--- src/rtl/surf_cmd_pkg.sv ---
// SURF command word format: field layout, run-command encoding and parity helper.
// Shared by the command builder and anything decoding the word downstream.
package surf_cmd_pkg;

   localparam int unsigned CMD_W       = 32;
   localparam int unsigned TRIG_TIME_W = 15;
   localparam int unsigned MSG_W       = 8;
   localparam int unsigned RUNCMD_W    = 2;
   localparam int unsigned PHASE_W     = 3;

   localparam int unsigned TRIG_TIME_LSB  = 0;
   localparam int unsigned TRIG_VALID_BIT = 15;
   localparam int unsigned MSG_LSB        = 16;
   localparam int unsigned MSG_VALID_BIT  = 24;
   localparam int unsigned RUNCMD_LSB     = 25;
   localparam int unsigned PARITY_BIT     = 31;

   // Phase at whose clock edge the word is built; the CIN side samples at the next phase.
   localparam logic [PHASE_W-1:0] BUILD_PHASE = 3'd6;

   // Link-training pattern, kept next to the word format it must stay distinct from.
   localparam logic [CMD_W-1:0] CMD_TRAIN = 32'h5A5A_0F0F;

   typedef enum logic [RUNCMD_W-1:0] {
      RUNCMD_NOP   = 2'd0,
      RUNCMD_RESET = 2'd1,
      RUNCMD_START = 2'd2,
      RUNCMD_STOP  = 2'd3
   } runcmd_e;

   typedef struct packed {
      logic                   parity;
      logic [3:0]             rsvd;
      runcmd_e                runcmd;
      logic                   msg_valid;
      logic [MSG_W-1:0]       msg;
      logic                   trig_valid;
      logic [TRIG_TIME_W-1:0] trig_time;
   } cmd_word_t;

   // Assemble a word; the top bit makes the total count of ones even.
   function automatic logic [CMD_W-1:0] build_cmd(
      input logic                   trig_v,
      input logic [TRIG_TIME_W-1:0] trig_time,
      input logic                   msg_v,
      input logic [MSG_W-1:0]       msg,
      input runcmd_e                runcmd
   );
      cmd_word_t        w;
      logic [CMD_W-1:0] raw;
      w            = '0;
      w.trig_valid = trig_v;
      w.trig_time  = trig_v ? trig_time : '0;
      w.msg_valid  = msg_v;
      w.msg        = msg_v ? msg : '0;
      w.runcmd     = runcmd;
      raw          = w;
      raw[PARITY_BIT] = ^raw[PARITY_BIT-1:0];
      return raw;
   endfunction

endpackage

--- src/rtl/surf_cmd_trig_fifo.sv ---
// Synchronous trigger-time FIFO with first-word-fall-through head.
// A push while full is accepted only when a pop happens on the same edge.
module surf_cmd_trig_fifo #(
   parameter int unsigned DEPTH = 4,
   parameter int unsigned WIDTH = 15
) (
   input  logic             sysclk_i,
   input  logic             rst_i,
   input  logic             push,
   input  logic [WIDTH-1:0] din,
   input  logic             pop,
   output logic [WIDTH-1:0] head,
   output logic             full,
   output logic             empty
);

   localparam int unsigned AW = (DEPTH > 1) ? $clog2(DEPTH) : 1;
   localparam int unsigned CW = AW + 1;

   logic [WIDTH-1:0] mem [DEPTH];
   logic [AW-1:0]    wr_ptr;
   logic [AW-1:0]    rd_ptr;
   logic [CW-1:0]    count;
   logic             push_ok;
   logic             pop_ok;

   assign full    = (count == CW'(DEPTH));
   assign empty   = (count == '0);
   assign pop_ok  = pop & ~empty;
   assign push_ok = push & (~full | pop_ok);
   assign head    = mem[rd_ptr];

   always_ff @(posedge sysclk_i) begin
      if (push_ok) mem[wr_ptr] <= din;
   end

   // Pointers wrap naturally because DEPTH is a power of two.
   always_ff @(posedge sysclk_i) begin
      if (rst_i) begin
         wr_ptr <= '0;
         rd_ptr <= '0;
         count  <= '0;
      end else begin
         if (push_ok) wr_ptr <= wr_ptr + AW'(1);
         if (pop_ok)  rd_ptr <= rd_ptr + AW'(1);
         count <= count + CW'(push_ok) - CW'(pop_ok);
      end
   end

endmodule

--- src/rtl/surf_command_builder.sv ---
// Builds one SURF command word per 8-clock slot from triggers, run commands and
// message bytes; phase tracking mirrors the CIN interface on the shared sync.
module surf_command_builder
   import surf_cmd_pkg::*;
#(
   parameter int unsigned TRIG_FIFO_DEPTH = 4
) (
   input  logic                   sysclk_i,
   input  logic                   rst_i,
   input  logic                   sync_i,
   input  logic                   enable_i,
   input  logic                   trig_valid_i,
   input  logic [TRIG_TIME_W-1:0] trig_time_i,
   output logic                   trig_overflow_o,
   input  logic                   runcmd_valid_i,
   input  logic [RUNCMD_W-1:0]    runcmd_i,
   output logic                   runcmd_lost_o,
   input  logic [MSG_W-1:0]       msg_tdata_i,
   input  logic                   msg_tvalid_i,
   output logic                   msg_tready_o,
   input  logic                   clear_i,
   output logic [CMD_W-1:0]       command_o
);

   logic [PHASE_W-1:0]     phase_q, phase_d;
   logic [CMD_W-1:0]       cmd_q, cmd_d;
   runcmd_e                pend_q, pend_d;
   logic                   ovf_q, ovf_d;
   logic                   lost_q, lost_d;

   logic                   slot_build;
   logic                   slot_take;
   logic                   msg_xfer;
   logic                   fifo_pop;
   logic                   fifo_full;
   logic                   fifo_empty;
   logic [TRIG_TIME_W-1:0] fifo_head;
   logic                   runcmd_strobe;

   surf_cmd_trig_fifo #(
      .DEPTH (TRIG_FIFO_DEPTH),
      .WIDTH (TRIG_TIME_W)
   ) u_trig_fifo (
      .sysclk_i (sysclk_i),
      .rst_i    (rst_i),
      .push     (trig_valid_i),
      .din      (trig_time_i),
      .pop      (fifo_pop),
      .head     (fifo_head),
      .full     (fifo_full),
      .empty    (fifo_empty)
   );

   // Next-state: phase, word build, pending run command and sticky flags.
   always_comb begin
      phase_d       = sync_i ? PHASE_W'(1) : phase_q + PHASE_W'(1);
      cmd_d         = cmd_q;
      pend_d        = pend_q;
      ovf_d         = ovf_q;
      lost_d        = lost_q;
      slot_build    = (phase_q == BUILD_PHASE);
      slot_take     = slot_build & enable_i;
      msg_xfer      = slot_take & msg_tvalid_i;
      fifo_pop      = slot_take & ~fifo_empty;
      runcmd_strobe = runcmd_valid_i & (runcmd_e'(runcmd_i) != RUNCMD_NOP);

      if (slot_build) begin
         cmd_d = slot_take ? build_cmd(fifo_pop, fifo_head, msg_xfer, msg_tdata_i, pend_q)
                           : '0;
      end

      // A strobe landing on the consuming edge simply becomes the next pending command.
      if (slot_take) pend_d = RUNCMD_NOP;
      if (runcmd_strobe) begin
         if ((pend_q != RUNCMD_NOP) && !slot_take) lost_d = 1'b1;
         pend_d = runcmd_e'(runcmd_i);
      end
      if (clear_i && !(runcmd_strobe && (pend_q != RUNCMD_NOP) && !slot_take)) lost_d = 1'b0;

      if (clear_i) ovf_d = 1'b0;
      if (trig_valid_i && fifo_full && !fifo_pop) ovf_d = 1'b1;
   end

   always_ff @(posedge sysclk_i) begin
      if (rst_i) begin
         phase_q <= '0;
         cmd_q   <= '0;
         pend_q  <= RUNCMD_NOP;
         ovf_q   <= 1'b0;
         lost_q  <= 1'b0;
      end else begin
         phase_q <= phase_d;
         cmd_q   <= cmd_d;
         pend_q  <= pend_d;
         ovf_q   <= ovf_d;
         lost_q  <= lost_d;
      end
   end

   // Ready is the accept window itself, so it tracks enable_i within the build cycle.
   assign msg_tready_o    = slot_take;
   assign command_o       = cmd_q;
   assign trig_overflow_o = ovf_q;
   assign runcmd_lost_o   = lost_q;

endmodule

--- config.mk ---
export PLATFORM = asap7
export DESIGN_NAME = surf_command_builder
export DESIGN_NICKNAME = d
export VERILOG_FILES = /design/src/rtl/surf_cmd_pkg.sv /design/src/rtl/surf_cmd_trig_fifo.sv /design/src/rtl/surf_command_builder.sv
export SDC_FILE = /design/constraint.sdc
export NUM_CORES = 1
export LEC_CHECK = 0
export ABC_AREA = 1
export BUFFER_PORTS_ARGS = -buffer_cell BUFx2_ASAP7_75t_R
export CORE_MARGIN = 2
export CORE_UTILIZATION = 53
export CORNER = TC
export DETAILED_ROUTE_END_ITERATION = 16
export PLACE_DENSITY = 0.78
export SETUP_SLACK_MARGIN = 5.0
export SYNTH_ARGS = -nofsm -noshare
export SYNTH_HDL_FRONTEND = slang
export SYNTH_SLANG_ARGS = --single-unit
export TNS_END_PERCENT = 10
--- constraint.sdc ---
# times in ps, capacitances in fF
create_clock -name sysclk_i -period 390 [get_ports sysclk_i]
set_input_delay 39 -clock sysclk_i [delete_from_list [all_inputs] [get_ports sysclk_i]]
set_output_delay 39 -clock sysclk_i [all_outputs]
set_load 2 [all_outputs]
==> results of run 1 <==
## registers in the layout, indices dropped and copies added (netlist names), named ones only
name,count
u_trig_fifo.mem,60
command_o,28
phase_q,3
u_trig_fifo.count,3
pend_q,2
u_trig_fifo.rd_ptr,2
u_trig_fifo.wr_ptr,2
runcmd_lost_o,1
trig_overflow_o,1
## where the power goes
part / internal [mW] / switching, mW
registers: 0.460 / 0.0703
clock network: 0.0723 / 0.100
logic: 0.137 / 0.120
total: 0.669 / 0.290
## layout make-up
type	count	area [um^2]	share of cell area (%)
tie	4	0.175	0.197
clock inverter	1	0.117	0.131
clock buffer	13	1.52	1.71
timing repair buffer	106	8.51	9.59
sequential	104	30.4	34.2
multi-input combinational	416	42.4	47.7
inverter	66	3.21	3.61
tap	88	2.57	2.89
## kinds of logic (layout without fill, tap and decap cells)
group | after synthesis | count (layout) | synth area share [%]
other | 1 | 4 | 0.0549
xor gates and xnor gates | 17 | 17 | 3.50
buffers and inverters | 100 | 186 | 8.66
and+or+nand+nor | 235 | 235 | 28.6
AOI/OAI and AO/OA | 163 | 163 | 20.9
adders and majority gates | 1 | 1 | 0.256
DFF | 104 | 104 | 38.1
## layer usage
| metal | GRT usage, % | vias to the layer above | share of wire (%) |
|---|---|---|---|
| M1 | - | 2129 | - |
| M2 | 15.0 | 2724 | 42 |
| M3 | 13.3 | 201 | 48 |
| M4 | 1.53 | 44 | 7.0 |
| M5 | 2.11 | 2 | 3.2 |
| M6 | 0 | 0 | 0 |
| M7 | 0 | - | 0 |
## repair_timing
action | 4_1_cts | 5_1_grt
gates resized for setup | 1 | 5
setup buffers | 2 | 6
hold buffers | 20 | 1
setup endpoints to repair | 2 | 2
endpoints found under the hold margin | 67 | 1
pin swaps | 1 | 2
## cells in the final DEF (no fill, tap or decap), types with 2 or more instances in the layout
master    instances
NAND2x2           4
XOR2x2            7
DFFHQNx2          2
NOR3x1            5
OAI21x1          30
BUFx4f            3
BUFx10            2
OR3x1             4
INVx1            56
BUFx3            13
DFFHQNx1        102
INVx2             6
NAND3x1           6
NAND3x2           3
OAI22x1           9
NOR2x1          143
TIELOx1           4
BUFx4             9
AOI21x1          21
BUFx6f            7
NOR3x2            2
AO32x1            3
XOR2x1            4
AO21x1           88
AND3x1            7
BUFx2            85
AND2x2           32
AND4x1            2
XNOR2x2           6
NAND2x1          24
OA21x2           11
NOR2x2            2
## worst max-delay path: cells and delay by family, from the launching register on
kind / cells / cell delay [ps]
compound gates: 6 / 88
xor+xnor: 2 / 67
buf+inv: 2 / 56
flops: 1 / 83
simple gates: 3 / 58
## final timing paths
path | slack (ps) | cells after the start | to
worst max-delay path | 17 | 13 | command_o[31]
worst min-delay path | 8 | 3 | pend_q[0]
worst max register to register | 17 | 13 | command_o[31]
worst min register to register | 71 | 2 | register
==> metrics.cfg, run 1 <==
[status]
outcome=complete, no violations

[logic_synthesis]
ys_warn_count=1
synthTopCellsByCount=NOR2x1 (143), DFFHQNx1 (104), AO21x1 (88)
syn_inst=621
synth-seq-area-share_pct=38.1
synth_area_leaders=DFFHQNx1 (38%), NOR2x1 (16%), AO21x1 (9.7%)
yosysUniqueCellTypes=37
async_flop_share_pct=0
synth_area_um2=79.6
synth.top_cell.area_share_pct=38.1
synth_top_area_cell=DFFHQNx1
ys_ff_latch=104
synth_most_common_cell=NOR2x1
synth.avg_cell_area_um2=0.128
synth_flop_cell=DFFHQNx1

[floorplan]
initial_utilization_pct=54.9
ios=68
die_w_um=16.3
dieArea_um2=264
die_y_um=16.3
rows=44
core-area_um2=145

[sta]
min_period_over_period_pct=95.5
worstMarginPinSlew_ps=78.4
rsz0062_at_grt=yes
fin_crit_ps=373
drv_slew=0
fmax_mhz=2680
finalSetupTns_ps=0
worst_slack_ps=17.4
relSlewSlack_pct=75.5
finClkSkew_ps=4.69
setup_viol=0
whs_ps=7.50
hold_violations=0

[placed_design]
dpl_cell_area_um2=84.8
io_buffers=63
placed_cells=755
gp_congestion=0.542
pre_cts_ws_ps=-4.82
dp_hpwl_mm=1.04

[worst_setup_path]
cp-start-kind=register
max_stage_delay_ps=83
cp_slowest_cell=DFFHQNx2
crit_top_cell=AOI21x1
crit_type=register to register
cp_cell_sequence=BUFx4f, AOI21x1, OAI21x1, NAND2x1, INVx2, AOI21x1, AOI21x1, NOR2x1, XOR2x1, XNOR2x2, NOR2x1, OAI21x1, AOI21x1
cp.arrival_ps=426
worstPathRequired_ps=443
crit_fanout=15
end_kind=register

[hold_path]
worstHoldStart=rst_i
min_path_type=input port to register

[detailed_routing]
route.m3.wl_um=677
drt_iter0_drc=94
ant_nets=0
vias=5100
finalWirelength_mm=1.41
wl_m2_um=585
dr.pass1.iters=2
vias_per_cell=6.39
wire_per_inst_um=1.76
wl_m4_um=99
route.detailed.drc=0

[pwr]
p_total_uw=960
vdd_ir_drop_max_mv=3.40
p_per_area_nw_per_um2=10800
p_leak_nw=80.7

[clock_tree]
clk_latency_ps=67
clkTransAtPathRegs_ps=30
clockBufferDepth=2
h-tree-depth=3
cts_buffers=9
cts.sinks=104
cts_tree=done
root_buffer=BUFx4

[global_route]
gr-total-overflow=0
grt_pass1_vias=4901
grt_pass1_wl_mm=2.32
grt_max_degree=34
grt_usage_pct=6.59

[cells_and_area]
fin_area_um2=88.8
nets=741
post-route-util_pct=61.3
stdcell_count=798
drive_gt1_share_pct=28.2
n_fill_cell=786
syn_to_final_growth_pct=11.5
diodes=0

[job]
drv_cap=0

Note: power is estimated with default switching activity, not from simulation.
==> run 2: changes to the inputs <==
--- a/config.mk
+++ b/config.mk
@@ -15,5 +15,7 @@
 export SETUP_SLACK_MARGIN = 5.0
 export SYNTH_ARGS = -nofsm -noshare
 export SYNTH_HDL_FRONTEND = slang
+export SYNTH_HIERARCHICAL = 1
+export SYNTH_MINIMUM_KEEP_SIZE = 0
 export SYNTH_SLANG_ARGS = --single-unit
 export TNS_END_PERCENT = 10
==> metrics.cfg, run 2 <==
[status]
outcome=complete, no violations

[pwr]
p_total_mw=1.06  ; +10%
p_per_area_nw_per_um2=12200  ; +13%
p_leak_nw=81.1  ; +0.52%
vdd_ir_drop_max_mv=4.14  ; +22%

[sta]
rsz0062_at_grt=yes
fmax_mhz=2630  ; -2.1%
worst_slack_ps=9.49  ; -7.87 ps
fin_crit_ps=381  ; +7.87 ps
relSlewSlack_pct=48.4  ; -27 points
setup_viol=0  ; unchanged
finClkSkew_ps=5.18  ; +0.490 ps
hold_violations=0  ; unchanged
min_period_over_period_pct=97.6  ; +2.0 points
worstMarginPinSlew_ps=165  ; +86.8 ps
drv_slew=0  ; unchanged

[cells_and_area]
final_common_cell=DFFHQNx1
fin_area_um2=86.5  ; -2.6%
largest_register_ff_count=60  ; unchanged
drive_gt1_share_pct=36.5  ; +8.3 points
n_fill_cell=700  ; -11%
syn_to_final_growth_pct=15.6
final_cell_mix=DFFHQNx1 (103), NAND2x1 (93), BUFx2 (87), AO21x1 (79), OA21x2 (75)
regMostFlops=u_trig_fifo/mem
diodes=0  ; unchanged
post-route-util_pct=63.0  ; +1.7 points
nets=711  ; -4.0%

[clock_tree]
clkTransAtPathRegs_ps=30  ; about the same
root_buffer=BUFx4
cts_tree=done
postCtsSetupBuffers=0  ; -2
clk_latency_ps=67  ; about the same
cts.sinks=104  ; unchanged
h-tree-depth=3  ; unchanged
clockBufferDepth=2  ; unchanged
cts_buffers=9  ; unchanged

[global_route]
grt.busiest_layer=M2
grt.m3_usage_pct=13.0  ; -0.24 points
use_m2_pct=15.7  ; +0.70 points
grt_max_degree=32  ; -5.9%
grt_use_m4_pct=1.77  ; +0.24 points
grt_pass1_wl_mm=2.23  ; -3.5%
grt_pass1_vias=4728  ; -3.5%
grt_usage_pct=6.70  ; +0.11 points
gr-total-overflow=0  ; unchanged

[detailed_routing]
drt_iter0_drc=72  ; -23%
wire_per_inst_um=1.74  ; -1.2%
finalWirelength_mm=1.34  ; -4.9%
route.detailed.drc=0  ; unchanged
dr.pass1.iters=3  ; +1
ant_nets=0  ; unchanged
vias=4937  ; -3.2%
vias_per_cell=6.43  ; +0.59%

[placed_design]
io_buffers=63  ; unchanged
dpl_cell_area_um2=81.4  ; -3.9%
gp_congestion=0.532  ; -1.7%
dp_hpwl_um=993  ; -4.1%
pre_cts_ws_ps=9.78  ; +14.6 ps

[worst_setup_path]
end_kind=register
cp.arrival_ps=433  ; +7 ps
worstPathRequired_ps=443  ; about the same
crit_fanout=30  ; +15
crit_type=register to register
cp-start-kind=register

[floorplan]
rows=43  ; -2.3%
dieArea_um2=252  ; -4.6%
core-area_um2=137  ; -5.3%
initial_utilization_pct=54.5  ; -0.45 points
die_y_um=15.9  ; -2.3%
die_w_um=15.9  ; -2.3%
ios=68  ; unchanged

[logic_synthesis]
synth_top_area_cell=DFFHQNx1
syn_inst=589  ; -5.2%
synth_area_leaders=DFFHQNx1 (41%), NAND2x1 (11%), OA21x2 (10%)
synth.avg_cell_area_um2=0.127  ; -0.98%
ys_ff_latch=104  ; unchanged
synth_flop_cell=DFFHQNx1
synth.top_cell.area_share_pct=40.5  ; +2.5 points
synth-seq-area-share_pct=40.5  ; +2.5 points
ys_warn_count=33  ; +32
yosysUniqueCellTypes=32  ; -14%
async_flop_share_pct=0  ; unchanged
synthTopCellsByCount=DFFHQNx1 (104), NAND2x1 (93), AO21x1 (79)
synth_area_um2=74.8  ; -6.1%
synth_most_common_cell=DFFHQNx1

[job]
drv_cap=0  ; unchanged

[hold_path]
worstHoldStart=msg_tdata_i[4]
min_path_type=input port to register

## run 2: cell count changes after synthesis, moves of 7 or more
cell / previous run / this run
AND2x2: 32 / 18
AO21x1: 88 / 79
INVx1: 56 / 68
NAND2x1: 24 / 93
NOR2x1: 143 / 35
OA21x2: 11 / 75
OAI21x1: 30 / 11
OAI22x1: 9 / 2
## run 2: per-layer routing
metal  routed length [um]  part of all wire, %
M7                      0                    0
M6                      0                    0
M5                     49                  3.7
M4                     92                  6.9
M3                    626                   47
M2                    570                   43
## run 2: cell type report
class,instances,area [um^2],share of cell area [%]
clock buffers,15,3.08,3.56
well taps,86,2.51,2.90
multi-input cells,383,38.9,44.9
tie cells,4,0.175,0.202
flip-flops and latches,104,30.3,35.1
inverters,71,3.21,3.71
clock inverters,1,0.102,0.118
repair buffers,104,8.21,9.49
## run 2: stage by stage
step	hold slack (ps)	TNS (ps)	cells
after floorplan	32.0	0	592
after global placement	64.6	0	728
after detailed placement	64.5	0	728
after CTS	3.30	0	768
after global routing	0.519	-8.26	768
final	5.63	0	768
## run 2: cells by family after synthesis
kind of cell | after synthesis | share of synthesized area (%)
compound gates | 192 | 25.7
simple gates | 171 | 21.6
flops | 104 | 40.5
buf+inv | 101 | 7.70
xor+xnor | 19 | 4.11
fa+ha+maj | 1 | 0.273
other cells | 1 | 0.0585
## run 2: critical path: stages, from the launching register on
cell and delay, ps:
DFFHQNx1 65, BUFx6f 34, AO21x1 27, AO21x1 24, NAND2x1 19, XOR2x2 27, XNOR2x2 34, AND2x2 23
INVx1 12, AOI21x1 11, NOR2x1 18, XNOR2x2 39, OAI21x1 9, NAND2x1 12, AOI21x1 12
## run 2: what timing repair did
| action | CTS | global route |
|---|---|---|
| endpoints found under the setup margin | 0 | 17 |
| hold endpoints to repair | 70 | 0 |
| hold buffers | 24 | 0 |
| resized for setup | 0 | 3 |
## run 2: power by group
group          internal, mW  switching (mW)  total [mW]
sequential            0.457          0.0564       0.514
combinational         0.158           0.112       0.270
clock                 0.166           0.108       0.275
## run 2: worst paths after layout
| path | to | cells after the start | slack [ps] |
|---|---|---|---|
| max | command_o[31] | 14 | 9 |
| min | command_o[20] | 3 | 6 |
| max reg2reg | command_o[31] | 14 | 9 |
| min reg2reg | u_trig_fifo/mem[3][8] | 2 | 64 |
==> run 3: changes to the inputs <==
--- a/config.mk
+++ b/config.mk
@@ -8,10 +8,10 @@
 export ABC_AREA = 1
 export BUFFER_PORTS_ARGS = -buffer_cell BUFx2_ASAP7_75t_R
 export CORE_MARGIN = 2
-export CORE_UTILIZATION = 53
+export CORE_UTILIZATION = 60
 export CORNER = TC
 export DETAILED_ROUTE_END_ITERATION = 16
-export PLACE_DENSITY = 0.78
+export PLACE_DENSITY = 0.83
 export SETUP_SLACK_MARGIN = 5.0
 export SYNTH_ARGS = -nofsm -noshare
 export SYNTH_HDL_FRONTEND = slang
==> constraint.sdc (replaced) <==
# times in ps, capacitances in fF
create_clock -name sysclk_i -period 440 [get_ports sysclk_i]
set_input_delay 44 -clock sysclk_i [delete_from_list [all_inputs] [get_ports sysclk_i]]
set_output_delay 44 -clock sysclk_i [all_outputs]
set_load 2 [all_outputs]
==> metrics.cfg, run 3 (synthesized netlist as in run 2, its figures left out) <==
[floorplan]
rows=40  ; -7.0%
die_y_um=15.2  ; -4.5%
dieArea_um2=230  ; -8.8%
initial_utilization_pct=62.6  ; +8.1 points
ios=68  ; unchanged
core-area_um2=120  ; -13%
die_w_um=15.2  ; -4.5%

[hold_path]
min_path_type=input port to register

[detailed_routing]
finalWirelength_mm=1.35  ; +0.75%
dr.pass1.iters=3  ; unchanged
wire_per_inst_um=1.79  ; +3.0%
wl_m2_um=551  ; -3.3%
route.detailed.drc=0  ; unchanged
vias_per_cell=6.53  ; +1.6%
route.m3.wl_um=646  ; +3.2%
drt_iter0_drc=88  ; +22%
wl_m4_um=108  ; +17%
highest_layer=M5
vias=4903  ; -0.69%
ant_nets=0  ; unchanged

[sta]
whs_ps=4.56  ; -1.08 ps
finalSetupTns_ps=0  ; unchanged
fin_crit_ps=415  ; +34.9 ps
min_period_over_period_pct=94.4  ; -3.2 points
relSlewSlack_pct=47.1  ; -1.3 points
finClkSkew_ps=5.10  ; -0.0794 ps
hold_violations=0  ; unchanged
drv_slew=0  ; unchanged
worst_slack_ps=24.6  ; +15.1 ps
rsz0062_at_grt=no
setup_viol=0  ; unchanged
worstMarginPinSlew_ps=169  ; +4.05 ps
fmax_mhz=2410  ; -8.4%

[cells_and_area]
fin_area_um2=83.8  ; -3.1%
diodes=0  ; unchanged
drive_gt1_share_pct=34.7  ; -1.8 points
final_cell_mix=DFFHQNx1 (104), NAND2x1 (93), BUFx2 (86), AO21x1 (79), OA21x2 (75)
syn_to_final_growth_pct=12.1
regMostFlops=u_trig_fifo/mem
final_common_cell=DFFHQNx1
nets=700  ; -1.5%
post-route-util_pct=70.1  ; +7.1 points
largest_register_ff_count=60  ; unchanged
n_fill_cell=628  ; -10%
stdcell_count=751  ; -2.2%

[clock_tree]
h-tree-depth=3  ; unchanged
cts_tree=done
root_buffer=BUFx4
clk_latency_ps=66  ; about the same
cts.sinks=104  ; unchanged
cts_buffers=9  ; unchanged
clkTransAtPathRegs_ps=29  ; about the same
clockBufferDepth=2  ; unchanged

[worst_setup_path]
cp-start-kind=register
timing.critical_path.buf_inv=1  ; -1
cp_cell_sequence=NAND2x2, NOR2x1, INVx1, NAND3x2, NOR2x1, XNOR2x2, NAND2x1, AOI21x1, NOR2x1, XNOR2x2, OAI21x1, NAND2x1, AOI21x1
crit_type=register to register
crit_top_cell=NOR2x1
cp_slowest_cell=DFFHQNx1
worstPathRequired_ps=492  ; +49 ps
max_stage_delay_ps=81  ; +16 ps
cp_top_family=simple AND/OR/NAND/NOR gates
crit_fanout=7  ; -77%
cp.arrival_ps=467  ; +34 ps
end_kind=register

[placed_design]
io_buffers=63  ; unchanged
pre_cts_ws_ps=15.8  ; +5.99 ps
gp_congestion=0.552  ; +3.8%
dpl_cell_area_um2=80.4  ; -1.3%
dp_hpwl_um=988  ; -0.55%
placed_cells=715  ; -1.8%

[status]
outcome=complete, no violations

[pwr]
vdd_ir_drop_max_mv=4.72  ; +14%
p_leak_nw=76.5  ; -5.7%
p_total_uw=855  ; -19%
p_per_area_nw_per_um2=10200  ; -17%

[global_route]
grt_max_degree=32  ; unchanged
grt_pass1_wl_mm=2.20  ; -1.7%
gr-total-overflow=0  ; unchanged
grt_usage_pct=7.20  ; +0.49 points
grt_pass1_vias=4591  ; -2.9%

[job]
drv_cap=0  ; unchanged

[run 3: changes by cell type in the layout (fill, tap and decap cells not counted), sizes merged]
cell  previous run  this run
BUF            119       108
[run 3: final timing paths]
kind / cells past startpoint / endpoint / slack, ps / startpoint
max: 13 / command_o[31] / 25 / u_trig_fifo/count[1]
min: 2 / u_trig_fifo/mem[3][1] / 5 / trig_time_i[1]
max reg2reg: 13 / command_o[31] / 25 / u_trig_fifo/count[1]
min reg2reg: 2 / u_trig_fifo/mem[3][8] / 64 / u_trig_fifo/mem[3][8]
[run 3: cell type report]
type                            count  area (um^2)  share of cell area, %
Multi-Input combinational cell    383         38.8                   46.3
Tap cell                           80         2.33                   2.78
Tie cell                            4        0.175                  0.209
Inverter                           71         3.16                   3.77
Clock buffer                       15         1.81                   2.16
Timing Repair Buffer               93         7.16                   8.54
Sequential cell                   104         30.3                   36.2
Clock inverter                      1       0.0729                 0.0870
[run 3: repair_timing]
| item | CTS | global route |
|---|---|---|
| setup buffers | 0 | 0 |
| hold buffers | 8 | 12 |
| endpoints found under the setup margin | 0 | 1 |
| gates resized for setup | 0 | 1 |
| hold endpoints to repair | 14 | 38 |
[run 3: per-layer routing]
layer,GRT usage [%],vias to the layer above
M1,-,2033
M2,16.6,2606
M4,1.83,37
M5,2.29,0
M6,0,0
M3,14.3,227
M7,0,-
[run 3: power breakdown]
part	internal, mW	leakage [nW]	total, mW	switching (mW)
Clock	0.0754	2.34	0.164	0.0890
Combinational	0.137	50.9	0.235	0.0974
Sequential	0.405	23.2	0.456	0.0509
Total	0.618	76.5	0.855	0.237
